==> config.mk <==
export PLATFORM = ihp-sg13g2
export DESIGN_NAME = async_handshake_tx_flat
export DESIGN_NICKNAME = d
export VERILOG_FILES = /design/src/rtl/async_handshake_tx_if.sv /design/src/rtl/async_handshake_tx.sv /design/src/flat_wrapper.sv
export SDC_FILE = /design/constraint.sdc
export NUM_CORES = 1
export LEC_CHECK = 0
export ABC_AREA = 1
export BUFFER_PORTS_ARGS = -buffer_cell sg13g2_buf_2
export CAP_MARGIN = 0
export CORE_MARGIN = 20
export CORE_UTILIZATION = 55
export DETAILED_ROUTE_END_ITERATION = 8
export PLACE_DENSITY = 0.8
export SYNTH_ARGS = -nofsm -noshare
export SYNTH_HDL_FRONTEND = slang
export SYNTH_SLANG_ARGS = --single-unit
==> constraint.sdc <==
create_clock -name clk -period 1.45 [get_ports clk]
set_clock_uncertainty 0.05 [all_clocks]
set_input_delay 0 -clock clk [delete_from_list [all_inputs] [get_ports clk]]
set_output_delay 0 -clock clk [all_outputs]
set_load 0.05 [all_outputs]
==> src/rtl/async_handshake_tx_if.sv <==
// Handshake bundle for async_handshake_tx: upstream valid/ready word input plus the
// 4-phase req/ack bus to the external peer.
interface async_handshake_tx_if #(
  parameter int DATA_W = 16
);
  logic              in_valid;
  logic [DATA_W-1:0] in_data;
  logic              in_ready;
  logic [DATA_W-1:0] tx_data;
  logic              tx_req;
  logic              tx_ack_a;
  logic              busy;
  logic              done;
  logic              timeout_err;

  // master is the transmitter that drives tx_req; slave is the upstream source plus the peer
  modport master (
    input  in_valid, in_data, tx_ack_a,
    output in_ready, tx_data, tx_req, busy, done, timeout_err
  );

  modport slave (
    output in_valid, in_data, tx_ack_a,
    input  in_ready, tx_data, tx_req, busy, done, timeout_err
  );
endinterface

==> src/rtl/async_handshake_tx.sv <==
// Transmitter end of a 4-phase req/ack handshake: it latches one word, raises req after a
// setup delay, and follows the synchronized ack through both phases, aborting on a stall.
module async_handshake_tx #(
  parameter int DATA_W         = 16,
  parameter int SETUP_CYCLES   = 2,
  parameter int TIMEOUT_CYCLES = 1024
) (
  input logic                  clk,
  input logic                  rst_n,
  async_handshake_tx_if.master bus
);

  localparam int SU_W = 8;
  localparam int TO_W = $clog2(TIMEOUT_CYCLES);
  localparam logic [SU_W-1:0] SETUP_LAST = SU_W'(SETUP_CYCLES - 1);
  localparam logic [TO_W-1:0] TO_LAST    = TO_W'(TIMEOUT_CYCLES - 1);

  typedef enum logic [2:0] {IDLE, SETUP, REQ_HI, REQ_LO, ABORT} state_t;

  state_t            state, state_nx;
  logic              ack_meta, ack_s;
  logic [SU_W-1:0]   setup_cnt, setup_cnt_nx;
  logic [TO_W-1:0]   to_cnt, to_cnt_nx;
  logic [DATA_W-1:0] data_q, data_nx;
  logic              req_q, req_nx;
  logic              busy_q, busy_nx;
  logic              done_q, done_nx;
  logic              terr_q, terr_nx;
  logic              in_ready;
  logic              to_hit;

  // The raw ack is asynchronous; only ack_s may steer the FSM
  always_ff @(posedge clk) begin
    if (!rst_n) begin
      ack_meta <= 1'b0;
      ack_s    <= 1'b0;
    end else begin
      ack_meta <= bus.tx_ack_a;
      ack_s    <= ack_meta;
    end
  end

  always_ff @(posedge clk) begin
    if (!rst_n) begin
      state     <= IDLE;
      setup_cnt <= '0;
      to_cnt    <= '0;
      data_q    <= '0;
      req_q     <= 1'b0;
      busy_q    <= 1'b0;
      done_q    <= 1'b0;
      terr_q    <= 1'b0;
    end else begin
      state     <= state_nx;
      setup_cnt <= setup_cnt_nx;
      to_cnt    <= to_cnt_nx;
      data_q    <= data_nx;
      req_q     <= req_nx;
      busy_q    <= busy_nx;
      done_q    <= done_nx;
      terr_q    <= terr_nx;
    end
  end

  assign in_ready = (state == IDLE) && !ack_s;
  assign to_hit   = (to_cnt == TO_LAST);

  always_comb begin
    state_nx     = state;
    setup_cnt_nx = setup_cnt;
    to_cnt_nx    = to_cnt;
    data_nx      = data_q;
    req_nx       = req_q;
    busy_nx      = busy_q;
    done_nx      = 1'b0;
    terr_nx      = 1'b0;
    case (state)
      IDLE: begin
        if (bus.in_valid && in_ready) begin
          data_nx      = bus.in_data;
          busy_nx      = 1'b1;
          setup_cnt_nx = '0;
          state_nx     = SETUP;
        end
      end
      SETUP: begin
        if (setup_cnt == SETUP_LAST) begin
          req_nx    = 1'b1;
          to_cnt_nx = '0;
          state_nx  = REQ_HI;
        end else begin
          setup_cnt_nx = setup_cnt + SU_W'(1);
        end
      end
      // Ack is tested before the timeout so a same-edge race resolves in favour of the peer
      REQ_HI: begin
        if (ack_s) begin
          req_nx    = 1'b0;
          to_cnt_nx = '0;
          state_nx  = REQ_LO;
        end else if (to_hit) begin
          req_nx   = 1'b0;
          terr_nx  = 1'b1;
          state_nx = ABORT;
        end else begin
          to_cnt_nx = to_cnt + TO_W'(1);
        end
      end
      REQ_LO: begin
        if (!ack_s) begin
          done_nx  = 1'b1;
          busy_nx  = 1'b0;
          state_nx = IDLE;
        end else if (to_hit) begin
          terr_nx  = 1'b1;
          state_nx = ABORT;
        end else begin
          to_cnt_nx = to_cnt + TO_W'(1);
        end
      end
      ABORT: begin
        if (!ack_s) begin
          busy_nx  = 1'b0;
          state_nx = IDLE;
        end
      end
      default: state_nx = IDLE;
    endcase
  end

  assign bus.in_ready    = in_ready;
  assign bus.tx_data     = data_q;
  assign bus.tx_req      = req_q;
  assign bus.busy        = busy_q;
  assign bus.done        = done_q;
  assign bus.timeout_err = terr_q;

endmodule

==> src/flat_wrapper.sv <==
// flat-port wrapper written by rule: the top's interface ports become plain ports
module async_handshake_tx_flat 
#(
  parameter int DATA_W         = 16,
  parameter int SETUP_CYCLES   = 2,
  parameter int TIMEOUT_CYCLES = 1024
)
  (clk, rst_n, bus_in_valid, bus_in_data, bus_tx_ack_a, bus_in_ready, bus_tx_data, bus_tx_req, bus_busy, bus_done, bus_timeout_err);
  async_handshake_tx_if #(.DATA_W(DATA_W)) bus_i ();
  input logic clk;
  input logic rst_n;
  input wire logic [$bits(bus_i.in_valid)-1:0] bus_in_valid;
  input wire logic [$bits(bus_i.in_data)-1:0] bus_in_data;
  input wire logic [$bits(bus_i.tx_ack_a)-1:0] bus_tx_ack_a;
  output wire logic [$bits(bus_i.in_ready)-1:0] bus_in_ready;
  output wire logic [$bits(bus_i.tx_data)-1:0] bus_tx_data;
  output wire logic [$bits(bus_i.tx_req)-1:0] bus_tx_req;
  output wire logic [$bits(bus_i.busy)-1:0] bus_busy;
  output wire logic [$bits(bus_i.done)-1:0] bus_done;
  output wire logic [$bits(bus_i.timeout_err)-1:0] bus_timeout_err;
  assign bus_i.in_valid = bus_in_valid;
  assign bus_i.in_data = bus_in_data;
  assign bus_i.tx_ack_a = bus_tx_ack_a;
  assign bus_in_ready = bus_i.in_ready;
  assign bus_tx_data = bus_i.tx_data;
  assign bus_tx_req = bus_i.tx_req;
  assign bus_busy = bus_i.busy;
  assign bus_done = bus_i.done;
  assign bus_timeout_err = bus_i.timeout_err;
  async_handshake_tx #(.DATA_W(DATA_W), .SETUP_CYCLES(SETUP_CYCLES), .TIMEOUT_CYCLES(TIMEOUT_CYCLES)) u_core (.clk(clk), .rst_n(rst_n), .bus(bus_i));
endmodule
Word-level counts from Yosys, hierarchy flattened
Index checks and enable logic that the tools add are counted.
{"block": "totals", "word_cells": 68, "reg_bits": 43, "inputBits": 20}
{"block": "classes", "mux": 27, "add_sub_neg": 2, "reduce_logical": 16, "n_eq_ne": 13}
{"op": "$mux W10", "n": 4}
{"op": "$pmux W10 S3", "n": 1}
{"op": "$mux W3", "n": 6}
{"op": "$mux W8", "n": 2}
{"op": "$pmux W8 S2", "n": 1}
{"op": "$pmux W3 S5", "n": 1}
{"op": "$reduce_and A3 Y1", "n": 5}
{"op": "$add A10 B1 Y10 const B", "n": 1}
{"op": "$eq A10 B10 Y1 const B", "n": 1}
{"op": "$mux W1", "n": 9}
{"op": "$add A8 B1 Y8 const B", "n": 1}
{"op": "$eq A8 B1 Y1 const B", "n": 1}
{"op": "$ne A2 B2 Y1 const B", "n": 4}
{"op": "$eq A3 B2 Y1 const B", "n": 2}
{"op": "$pmux W1 S2", "n": 3}
{"op": "$reduce_bool A2 Y1", "n": 3}
{"op": "$ne A2 B1 Y1 const B", "n": 2}
{"op": "$reduce_and A2 Y1", "n": 2}
{"op": "$eq A3 B1 Y1 const B", "n": 1}
{"op": "$eq A3 B3 Y1 const B", "n": 1}
{"op": "$logic_not A3 Y1", "n": 1}
{"op": "$ne A3 B1 Y1 const B", "n": 1}
{"op": "$reduce_bool A3 Y1", "n": 1}
{"op": "$logic_and A1 B1 Y1", "n": 2}
{"op": "2 further kinds", "n": 2}

Logic depth before layout (Yosys ltp)
Gate-level depths: netlist of the first run.
{"block": "logic_depth", "word_depth": 5, "mapped_depth": 10}

Least setup slack after synthesis of the first run
Ideal clock, no wire load.
{"block": "synth_timing", "path_kind": "register -> register", "from": "register u_core.state[0]", "to": "register u_core.setup_cnt[5]", "t_arrival_ns": 1.050, "path_slack_ns": 0.219, "path_stages_with_launch": 11, "n_path_buf": 1, "synth_period_minus_slack_ns": 1.231, "path_cell_list": "dfrbpq_1 nor2_2 nand2_1 nor2_2 nand2_1 buf_4 nand2_1 nand2_1 nor2b_1 nor2_1 nor3_1"}
{"block": "synth_between", "elab_chain_len": 5, "word_cells_on_any_way": 9}
{"element": "start: declaration", "line": "async_handshake_tx.sv:20", "source": "state_t state, state_nx;"}
{"element": "start signal: assignment", "line": "async_handshake_tx.sv:54", "source": "state <= state_nx;"}
{"element": "$logic_not A3 Y1", "line": "async_handshake_tx.sv:65", "source": "assign in_ready = (state == IDLE) && !ack_s;"}
{"element": "$logic_and A1 B1 Y1", "line": "async_handshake_tx.sv:65"}
{"element": "net bus_in_ready", "line": "flat_wrapper.sv:15", "source": "output wire logic [$bits(bus_i.in_ready)-1:0] bus_in_ready;"}
{"element": "$logic_and A1 B1 Y1", "line": "async_handshake_tx.sv:79", "source": "if (bus.in_valid && in_ready) begin"}
{"element": "$ne A2 B2 Y1 (no source line)"}
{"element": "$reduce_and A3 Y1 (no source line)"}
{"element": "end signal: assignment", "line": "async_handshake_tx.sv:55", "source": "setup_cnt <= setup_cnt_nx;"}
{"element": "end: declaration", "line": "async_handshake_tx.sv:22", "source": "logic [SU_W-1:0] setup_cnt, setup_cnt_nx;"}
The timed path passes the listed nets, and every way through them passes these cells.
A chain may end at the register's enable or synchronous reset.

Worst setup path in the final report of the first run
{"block": "layout_timing", "from": "register u_core.state[0]", "to": "register u_core.data_q[12] (netlist: u_core.bus.tx_data[12])"}
{"block": "layout_between", "elab_chain_len": 4}
{"element": "$logic_not A3 Y1 *", "line": "async_handshake_tx.sv:65, async_handshake_tx.sv:77"}
{"element": "$logic_and A1 B1 Y1", "line": "async_handshake_tx.sv:65"}
{"element": "$logic_and A1 B1 Y1", "line": "async_handshake_tx.sv:79"}
{"element": "$reduce_and A2 Y1 (no source line) *"}
{"element": "end signal: assignment", "line": "async_handshake_tx.sv:57", "source": "data_q <= data_nx;"}
{"element": "end: declaration", "line": "async_handshake_tx.sv:24", "source": "logic [DATA_W-1:0] data_q, data_nx;"}
Mark *: on every way between the ends. The rest lies on a longest branch, timed or not.

==> results.cfg, run 1 <==
[critical_path]
crit-reg2reg-capture = u_core.bus.tx_data[12]
slowest_stage = dfrbpq_1
cp.arrival_ns = 1.33
start_kind = flop
cp-end-kind = flop
crit_chain = nor2_2, nand2_1, nor2_2, nand2_1, buf_1, buf_1, o21ai_1, a21oi_1
cpPeakStageDelay_ns = 0.24
r2r_start = u_core.state[0]
crit_required_ns = 1.50
r2r_slack_ns = 0.17
crit_type = flop to flop
r2r_cells = 8
cp_max_fo = 8

[logic_synthesis]
yosysTopAreaCellShare = 0.5258
synth_compound_area_frac = 0.1327
synth.top_cells.by_area = dfrbpq_1 53%, nand2_1 10%, a21oi_1 6.1%
synth_top_area_cell = dfrbpq_1
yosysUniqueCellTypes = 23
synth_comb_area_leader = simple AND/OR/NAND/NOR gates
syn_inst = 274
ys_warn_count = 1
syn_area_per_cell_um2 = 14.62
yosys.area_share.simple = 0.2428
synthXorXnorAreaFrac = 0.01812
ys_ff_latch = 43
synth.area.mux_share = 0
yosysSeqAreaShare = 0.5258
syn_area_um2 = 4006

[clock_tree]
cts_sinks = 43
cts_buffers = 9
path_clk_slew_ns = 0.04
cts_max_path_buffers = 2
postCtsSetupRepairBufs = 0
cts_resized = 0
clk_latency_ns = 0.22
cts_tree = done
cts-htree-levels = 3
clock-root-buffer = buf_4

[final_layout]
syn2layout_area_growth_pct = 27.90
seqCellArea_um2 = 2107
fin_area_um2 = 5124
diodes = 0
drive_gt1_frac = 0.1620
fillCellCount = 324
multi_input_area_um2 = 1577
nNetsFinal = 406

[detailed_routing]
num_vias = 1898
post-route-drc-count = 0
post_drt_wl_per_cell_um = 17.74
drt_iter0_drc = 52
viasPerCell = 4.879
drt-total-wl_mm = 6.900
ant_nets = 0
first_pass_iters = 4

[min_path]
min_to = u_core.state[0]
min_path_cells = 5
min_from = bus_in_valid
hp-class = primary input to flop

[timing]
post-route-min-period_ns = 1.276
rsz0062_at_grt = no
slew_headroom = 0.8751
finalSetupViolations = 0
max_freq_ghz = 0.7836
worst_pin_slew_ns = 0.3133
drv_fanout = 0
finalCritPeriodShare = 0.8801
slew_violations = 0
fin_setup_tns_ns = 0
timing_hold_violations_final = 0

[global_route]
antenna_found_initial = 0
grt_use_total = 0.06359
grt_start_max_net_pins = 9
grt_pass1_wl_mm = 11.38
grt_pass1_vias = 1924
overflow = 0

[floorplanning]
ioPinCount = 41
dieArea_um2 = 15710
start_util = 0.5940
taps = 0
coreArea_um2 = 6744
fp-row-count = 21
die_w_um = 125.3
die_h_um = 125.3

[placement]
io_buffers = 40
place_area_um2 = 4672
place_congestion = 0.5445
hpwl_mm = 5.228

[power]
leakagePower_nw = 125.2
ir_drop_mv = 7.237
cellPowerDensity_nw_per_um2 = 582.9

[run]
max-cap-violations = 0

[outcome]
status = finished, final reports clean
-- logic make-up (layout without fill, tap and decap cells) --
kind of cell,Yosys count,after routing
AOI/OAI and AO/OA,54,54
xor gates and xnor gates,5,5
buffers and inverters,53,126
and+or+nand+nor,118,118
DFF,43,43
other,1,43
-- layout by cell type (no fill, tap or decap) --
cell type,synthesis,final
nand3b_1,2,2
a21oi_2,6,6
nor3_2,5,5
o21ai_1,18,18
a21oi_1,27,27
dfrbpq_1,43,43
a21o_1,2,2
nand2_1,57,57
nor3_1,12,12
inv_1,43,48
a22oi_1,1,1
nor2_1,26,26
buf_4,1,9
buf_1,8,11
nor2_2,2,2
nand4_1,1,1
nand2b_1,2,2
nand3_1,7,7
buf_2,1,40
tiehi,1,43
dlygate4sd3_1,0,18
nor2b_2,1,1
xnor2_1,5,5
nor2b_1,3,3
-- cell usage after synthesis --
master / count
a21o_1: 2
a21oi_1: 27
a21oi_2: 6
a22oi_1: 1
buf_1: 8
buf_2: 1
buf_4: 1
dfrbpq_1: 43
inv_1: 43
nand2_1: 57
nand2b_1: 2
nand3_1: 7
nand3b_1: 2
nand4_1: 1
nor2_1: 26
nor2_2: 2
nor2b_1: 3
nor2b_2: 1
nor3_1: 12
nor3_2: 5
o21ai_1: 18
tiehi: 1
xnor2_1: 5
-- layer usage --
metal	routed length (µm)	GRT usage
Metal2	3739	0.1572
Metal3	3106	0.1037
Metal4	53	0
Metal5	0	0
-- worst max path at each step --
stage	from	slack, ns	endpoint	depth (start not counted)
floorplan	u_core.state[0]	0.22	u_core.setup_cnt[5]	10
global placement	u_core.state[0]	0.22	u_core.bus.tx_data[12]	8
detailed placement	u_core.state[0]	0.19	u_core.bus.tx_data[12]	8
CTS	u_core.state[0]	0.17	u_core.bus.tx_data[12]	8
global route	u_core.state[0]	0.01	u_core.bus.tx_data[12]	8
finish	u_core.state[0]	0.17	u_core.bus.tx_data[12]	8
-- critical path, delay by kind of cell, from the launching register on --
| kind | cells | cell delay (ns) |
|---|---|---|
| flip-flops | 1 | 0.24 |
| AO/OA/AOI/OAI | 2 | 0.19 |
| buffers and inverters | 2 | 0.31 |
| AND/OR/NAND/NOR | 4 | 0.36 |
-- metrics by stage --
stage                     worst slack [ns]  hold slack [ns]    util  instances  power [W]
final                               0.1739          0.03368  0.7598        389   0.002987
after global routing              0.009937          0.03910  0.7598        389   0.003126
after CTS                           0.1717          0.02551  0.7598        389   0.003004
after detailed placement            0.1885           0.1063  0.6928        357   0.002489
after global placement              0.2192           0.1057  0.6928        357   0.002478
after floorplan                     0.2192          0.03313       -        316   0.002312
-- cell type report --
| class | count | area share |
|---|---|---|
| tie cells | 43 | 0.06091 |
| clock inverters | 5 | 0.005312 |
| multi-input cells | 177 | 0.3077 |
| inverters | 43 | 0.04568 |
| flip-flops and latches | 43 | 0.4111 |
| clock buffers | 9 | 0.02550 |
| repair buffers | 69 | 0.1438 |
-- repair_timing --
| item | in CTS | in global routing |
|---|---|---|
| endpoints found under the setup margin | 0 | 0 |
| hold buffers | 18 | 0 |
| endpoints found under the hold margin | 18 | 0 |
-- state kept, by name (all words and copies together) (netlist names) --
register	flops
u_core.bus.tx_data	16
u_core.to_cnt	10
u_core.setup_cnt	8
u_core.state	3
u_core.ack_meta	1
u_core.ack_s	1
u_core.bus.busy	1
u_core.bus.done	1
u_core.bus.timeout_err	1
u_core.bus.tx_req	1
-- where the power goes --
| part | internal (W) | switching (W) |
|---|---|---|
| registers | 0.00177 | 0.0000561 |
| logic | 0.000212 | 0.000463 |
| clock network | 0.000238 | 0.000247 |
| total | 0.00222 | 0.000767 |
Note: power is estimated with default switching activity, not from simulation.
==> run 2, diff against run 1 <==
--- a/config.mk
+++ b/config.mk
@@ -10,6 +10,7 @@
 export CAP_MARGIN = 0
 export CORE_MARGIN = 20
 export CORE_UTILIZATION = 55
+export CTS_BUF_LIST = sg13g2_buf_2
 export DETAILED_ROUTE_END_ITERATION = 8
 export PLACE_DENSITY = 0.8
 export SYNTH_ARGS = -nofsm -noshare
==> results.cfg, run 2 (synthesis gave the netlist of run 1 again) <==
[outcome]
status = finished, final reports clean

[global_route]
grt_use_total = 0.06637
grt_pass1_wl_mm = 11.61
antenna_found_initial = 0
overflow = 0
grt_pass1_vias = 1948
grt_start_max_net_pins = 9

[floorplanning]
taps = 0
ioPinCount = 41
die_h_um = 125.3
die_w_um = 125.3
dieArea_um2 = 15710
start_util = 0.5940
coreArea_um2 = 6744
fp-row-count = 21

[power]
ir_drop_mv = 4.583
cellPowerDensity_nw_per_um2 = 565.7
leakagePower_nw = 126.6

[critical_path]
cp-end-kind = flop
path_buf_inv = 2
crit_chain = nor2_2, nand2_1, nor2_2, nand2_1, buf_1, buf_1, o21ai_1, a21oi_1
crit_type = flop to flop
r2r_slack_ns = 0.18
crit_required_ns = 1.54
cpPeakStageDelay_ns = 0.25
slowest_stage = dfrbpq_1
cp.arrival_ns = 1.36
cpLargestDelayFamily = simple AND/OR/NAND/NOR gates
start_kind = flop
cp_max_fo = 8

[placement]
place_congestion = 0.5445
hpwl_mm = 5.228
io_buffers = 40
place_ws_ns = 0.1885

[final_layout]
fillCellCount = 326
final_common_cell = nand2_1
diodes = 0
largest_register_ffs = 16
layout_common_cells = 57 x nand2_1, 50 x buf_2, 48 x inv_1
drive_gt1_frac = 0.1641
syn2layout_area_growth_pct = 27.13
nNetsFinal = 407

[detailed_routing]
wl_metal4_um = 130
drt_iter0_drc = 55
ant_nets = 0
wl_metal2_mm = 3.887
num_vias = 1937
viasPerCell = 4.967
post-route-drc-count = 0
drt-total-wl_mm = 7.178
first_pass_iters = 4
routed-wl-metal3_mm = 3.159
post_drt_wl_per_cell_um = 18.41

[clock_tree]
cts-htree-levels = 3
cts_max_path_buffers = 2
cts_sinks = 43
path_clk_slew_ns = 0.06
cts_tree = done
clock-root-buffer = buf_2
cts_buffers = 9
clk_latency_ns = 0.26

[timing]
rsz0062_at_grt = no
post-route-min-period_ns = 1.267
slew_violations = 0
finalCritPeriodShare = 0.8740
setup_ws_ns = 0.1827
finalSetupViolations = 0
timing_hold_violations_final = 0
slew_headroom = 0.8811
worst_pin_slew_ns = 0.2980
fin_setup_tns_ns = 0
max_freq_ghz = 0.7891
holdWs_ns = 0.2197
drv_fanout = 0

[run]
max-cap-violations = 0

[min_path]
hp-class = primary input to flop
## run 2: cell count changes in the layout (fill, tap and decap cells not counted)
cell	previous run	this run
buf_4	9	0
buf_2	40	50
dlygate4sd3_1	18	19
buf_1	11	10
## run 2: final cells by class
| cell class | count | area (µm²) | area share |
|---|---|---|---|
| multi-input combinational | 177 | 1577 | 0.3096 |
| clock inverter | 5 | 27.22 | 0.005344 |
| inverter | 43 | 234.1 | 0.04596 |
| tie | 43 | 312.1 | 0.06128 |
| timing repair buffer | 70 | 754.8 | 0.1482 |
| clock buffer | 9 | 81.65 | 0.01603 |
| sequential | 43 | 2107 | 0.4136 |
## run 2: timing repair
action                                  in CTS  in global routing
hold buffers                                19                  0
hold endpoints to repair                    23                  0
endpoints found under the setup margin       0                  1
setup buffers                                0                  0
gates resized for setup                      0                  1
## run 2: stage by stage
step,power [W],instances,util,area (µm²)
after floorplan,0.002312,316,-,4311
after detailed placement,0.002489,357,0.6928,4672
after CTS,0.002887,390,0.7549,5091
after global routing,0.003006,390,0.7552,5093
after global placement,0.002478,357,0.6928,4672
final,0.002881,390,0.7552,5093
## run 2: worst reg2reg max path, delay by kind of cell, from the launching register on
family | cells | stage delay [ns]
simple gates | 4 | 0.36
buf+inv | 2 | 0.31
flops | 1 | 0.25
compound gates | 2 | 0.17
## run 2: where the power goes
| group | total, W | switching [W] | internal (W) |
|---|---|---|---|
| sequential | 0.00182 | 0.0000568 | 0.00176 |
| clock | 0.000383 | 0.000250 | 0.000133 |
| combinational | 0.000682 | 0.000467 | 0.000215 |
| total | 0.00288 | 0.000774 | 0.00211 |
## run 2: final timing paths
check                                     start                      to  depth (start not counted)
worst min register to register  u_core.ack_meta            u_core.ack_s                          2
worst max-delay path            u_core.state[0]  u_core.bus.tx_data[14]                          8
worst min-delay path               bus_tx_ack_a         u_core.ack_meta                          4
worst max register to register  u_core.state[0]  u_core.bus.tx_data[14]                          8
## run 2: routing by layer
| layer | up-vias | track usage | part of all wire |
|---|---|---|---|
| Metal1 | 1080 | - | - |
| Metal2 | 838 | 0.1719 | 0.54 |
| Metal3 | 19 | 0.1024 | 0.44 |
| Metal4 | 0 | 0 | 0.018 |
| Metal5 | - | 0 | 0 |
==> run 3, diff against run 2 <==
--- a/config.mk
+++ b/config.mk
@@ -8,11 +8,13 @@
 export ABC_AREA = 1
 export BUFFER_PORTS_ARGS = -buffer_cell sg13g2_buf_2
 export CAP_MARGIN = 0
+export CELL_PAD_IN_SITES_DETAIL_PLACEMENT = 1
+export CELL_PAD_IN_SITES_GLOBAL_PLACEMENT = 2
 export CORE_MARGIN = 20
-export CORE_UTILIZATION = 55
+export CORE_UTILIZATION = 36
 export CTS_BUF_LIST = sg13g2_buf_2
 export DETAILED_ROUTE_END_ITERATION = 8
-export PLACE_DENSITY = 0.8
+export PLACE_DENSITY_LB_ADDON = 0.1
 export SYNTH_ARGS = -nofsm -noshare
 export SYNTH_HDL_FRONTEND = slang
 export SYNTH_SLANG_ARGS = --single-unit
==> results.cfg, run 3 (synthesis gave the netlist of run 1 again) <==
[outcome]
status = finished, final reports clean

[critical_path]
slowest_stage = dfrbpq_1
r2r_start = u_core.state[0]
crit_required_ns = 1.54
r2r_slack_ns = 0.18
cp-end-kind = flop
crit-reg2reg-capture = u_core.bus.tx_data[8]
cp.arrival_ns = 1.36
cp_max_fo = 8
r2r_cells = 8
crit_chain = nor2_2, nand2_1, nor2_2, nand2_2, buf_2, buf_1, o21ai_1, a21oi_1
start_kind = flop
crit_type = flop to flop
cpPeakStageDelay_ns = 0.25
crit_path_frequent_cell = nor2_2

[global_route]
grt_use_total = 0.05324
grt_start_max_net_pins = 9
antenna_found_initial = 0
grt_pass1_vias = 2145
overflow = 0
grt_pass1_wl_mm = 12.84

[detailed_routing]
wl_metal2_mm = 4.270
post-route-drc-count = 0
ant_nets = 0
drt_iter0_drc = 89
first_pass_iters = 4
num_vias = 1944
post_drt_wl_per_cell_um = 19.66
viasPerCell = 4.909
wl_metal4_um = 24
drt-total-wl_mm = 7.786
routed-wl-metal3_mm = 3.492

[placement]
hpwl_mm = 5.960
place_congestion = 0.5019
place_area_um2 = 4714
place_ws_ns = 0.1172
io_buffers = 40

[floorplanning]
taps = 0
ioPinCount = 41
start_util = 0.3734
die_h_um = 145.5
dieArea_um2 = 21170
die_w_um = 145.5
coreArea_um2 = 10730
fp-row-count = 27

[final_layout]
fillCellCount = 776
diodes = 0
final_common_cell = nand2_1
nNetsFinal = 413
drive_gt1_frac = 0.1692
fin_area_um2 = 5153
largest_register_ffs = 16
multi_input_area_um2 = 1580
layout_common_cells = 56 x nand2_1, 52 x buf_2, 48 x inv_1
syn2layout_area_growth_pct = 28.62
seqCellArea_um2 = 2107

[clock_tree]
cts-htree-levels = 3
cts_buffers = 9
cts_tree = done
cts_max_path_buffers = 2
clk_latency_ns = 0.26
postCtsSetupRepairBufs = 0
clock-root-buffer = buf_2
cts_sinks = 43
path_clk_slew_ns = 0.07

[power]
clkPwrFrac = 0.137
power_w = 0.002919
pwr-share-seq = 0.621
power.switching_w = 0.0008038
ir_drop_mv = 6.810
leakagePower_nw = 333.5
swShare = 0.2754
cellPowerDensity_nw_per_um2 = 566.4
comb_power_share = 0.241
p_int_w = 0.002115

[timing]
slew_violations = 0
drv_fanout = 0
post-route-min-period_ns = 1.273
finalCritPeriodShare = 0.8783
fin_setup_tns_ns = 0
rsz0062_at_grt = no
max_freq_ghz = 0.7853
setup_ws_ns = 0.1765
finalSetupViolations = 0
worst_pin_slew_ns = 0.3688
timing_hold_violations_final = 0
slew_headroom = 0.8529

[min_path]
hp-class = flop to flop
min_from = u_core.ack_meta
min_path_cells = 2
min_to = u_core.ack_s

[run]
max-cap-violations = 0
[run 3: area by class of cell]
type                       instances  share of cell area
clock buffer                       9             0.01585
clock inverter                     5            0.005282
inverter                          43             0.04542
multi-input combinational        177              0.3067
sequential                        43              0.4088
tie                               43             0.06056
timing repair buffer              76              0.1574
[run 3: layer usage]
| metal | global-route usage | part of all wire | vias to the layer above |
|---|---|---|---|
| Metal1 | - | - | 1093 |
| Metal2 | 0.1356 | 0.55 | 841 |
| Metal3 | 0.08373 | 0.45 | 10 |
| Metal4 | 0 | 0.0031 | 0 |
| Metal5 | 0 | 0 | - |
[run 3: repair_timing]
item | 4_1_cts | 5_1_grt
hold buffers | 20 | 0
resized for setup | 0 | 1
setup endpoints to repair | 0 | 5
endpoints found under the hold margin | 27 | 0
[run 3: worst max path at each step]
stage                        start                     end  slack [ns]  cells past startpoint
2_1_floorplan      u_core.state[0]     u_core.setup_cnt[5]        0.22                     10
3_3_place_gp       u_core.state[0]  u_core.bus.tx_data[10]        0.18                      8
3_5_place_dp       u_core.state[0]   u_core.bus.tx_data[9]        0.12                      8
4_1_cts            u_core.state[0]   u_core.bus.tx_data[9]        0.09                      8
5_1_grt        u_core.setup_cnt[4]        u_core.to_cnt[0]        0.02                      8
6_report           u_core.state[0]   u_core.bus.tx_data[8]        0.18                      8
[run 3: per-stage QoR]
stage / cells / utilization / hold slack, ns
after floorplan: 316 / - / 0.03313
after global placement: 362 / 0.4394 / 0.1000
after detailed placement: 362 / 0.4394 / 0.1018
after CTS: 396 / 0.4800 / 0.2162
after global routing: 396 / 0.4803 / 0.2278
final: 396 / 0.4803 / 0.2119
[run 3: power by group through the flow]
stage          clock network, W  registers (W)  logic (W)
2_1_floorplan                 0        0.00198   0.000335
3_3_place_gp                  0        0.00184   0.000675
3_5_place_dp                  0        0.00185   0.000675
4_1_cts                0.000421        0.00181   0.000709
5_1_grt                0.000467        0.00182   0.000781
6_report               0.000401        0.00181   0.000705
[run 3: critical path, delay by kind of cell, from the launching register on]
| family | cells | cell delay [ns] |
|---|---|---|
| and+or+nand+nor | 4 | 0.36 |
| DFF | 1 | 0.25 |
| AOI/OAI and AO/OA | 2 | 0.20 |
| buffers and inverters | 2 | 0.30 |
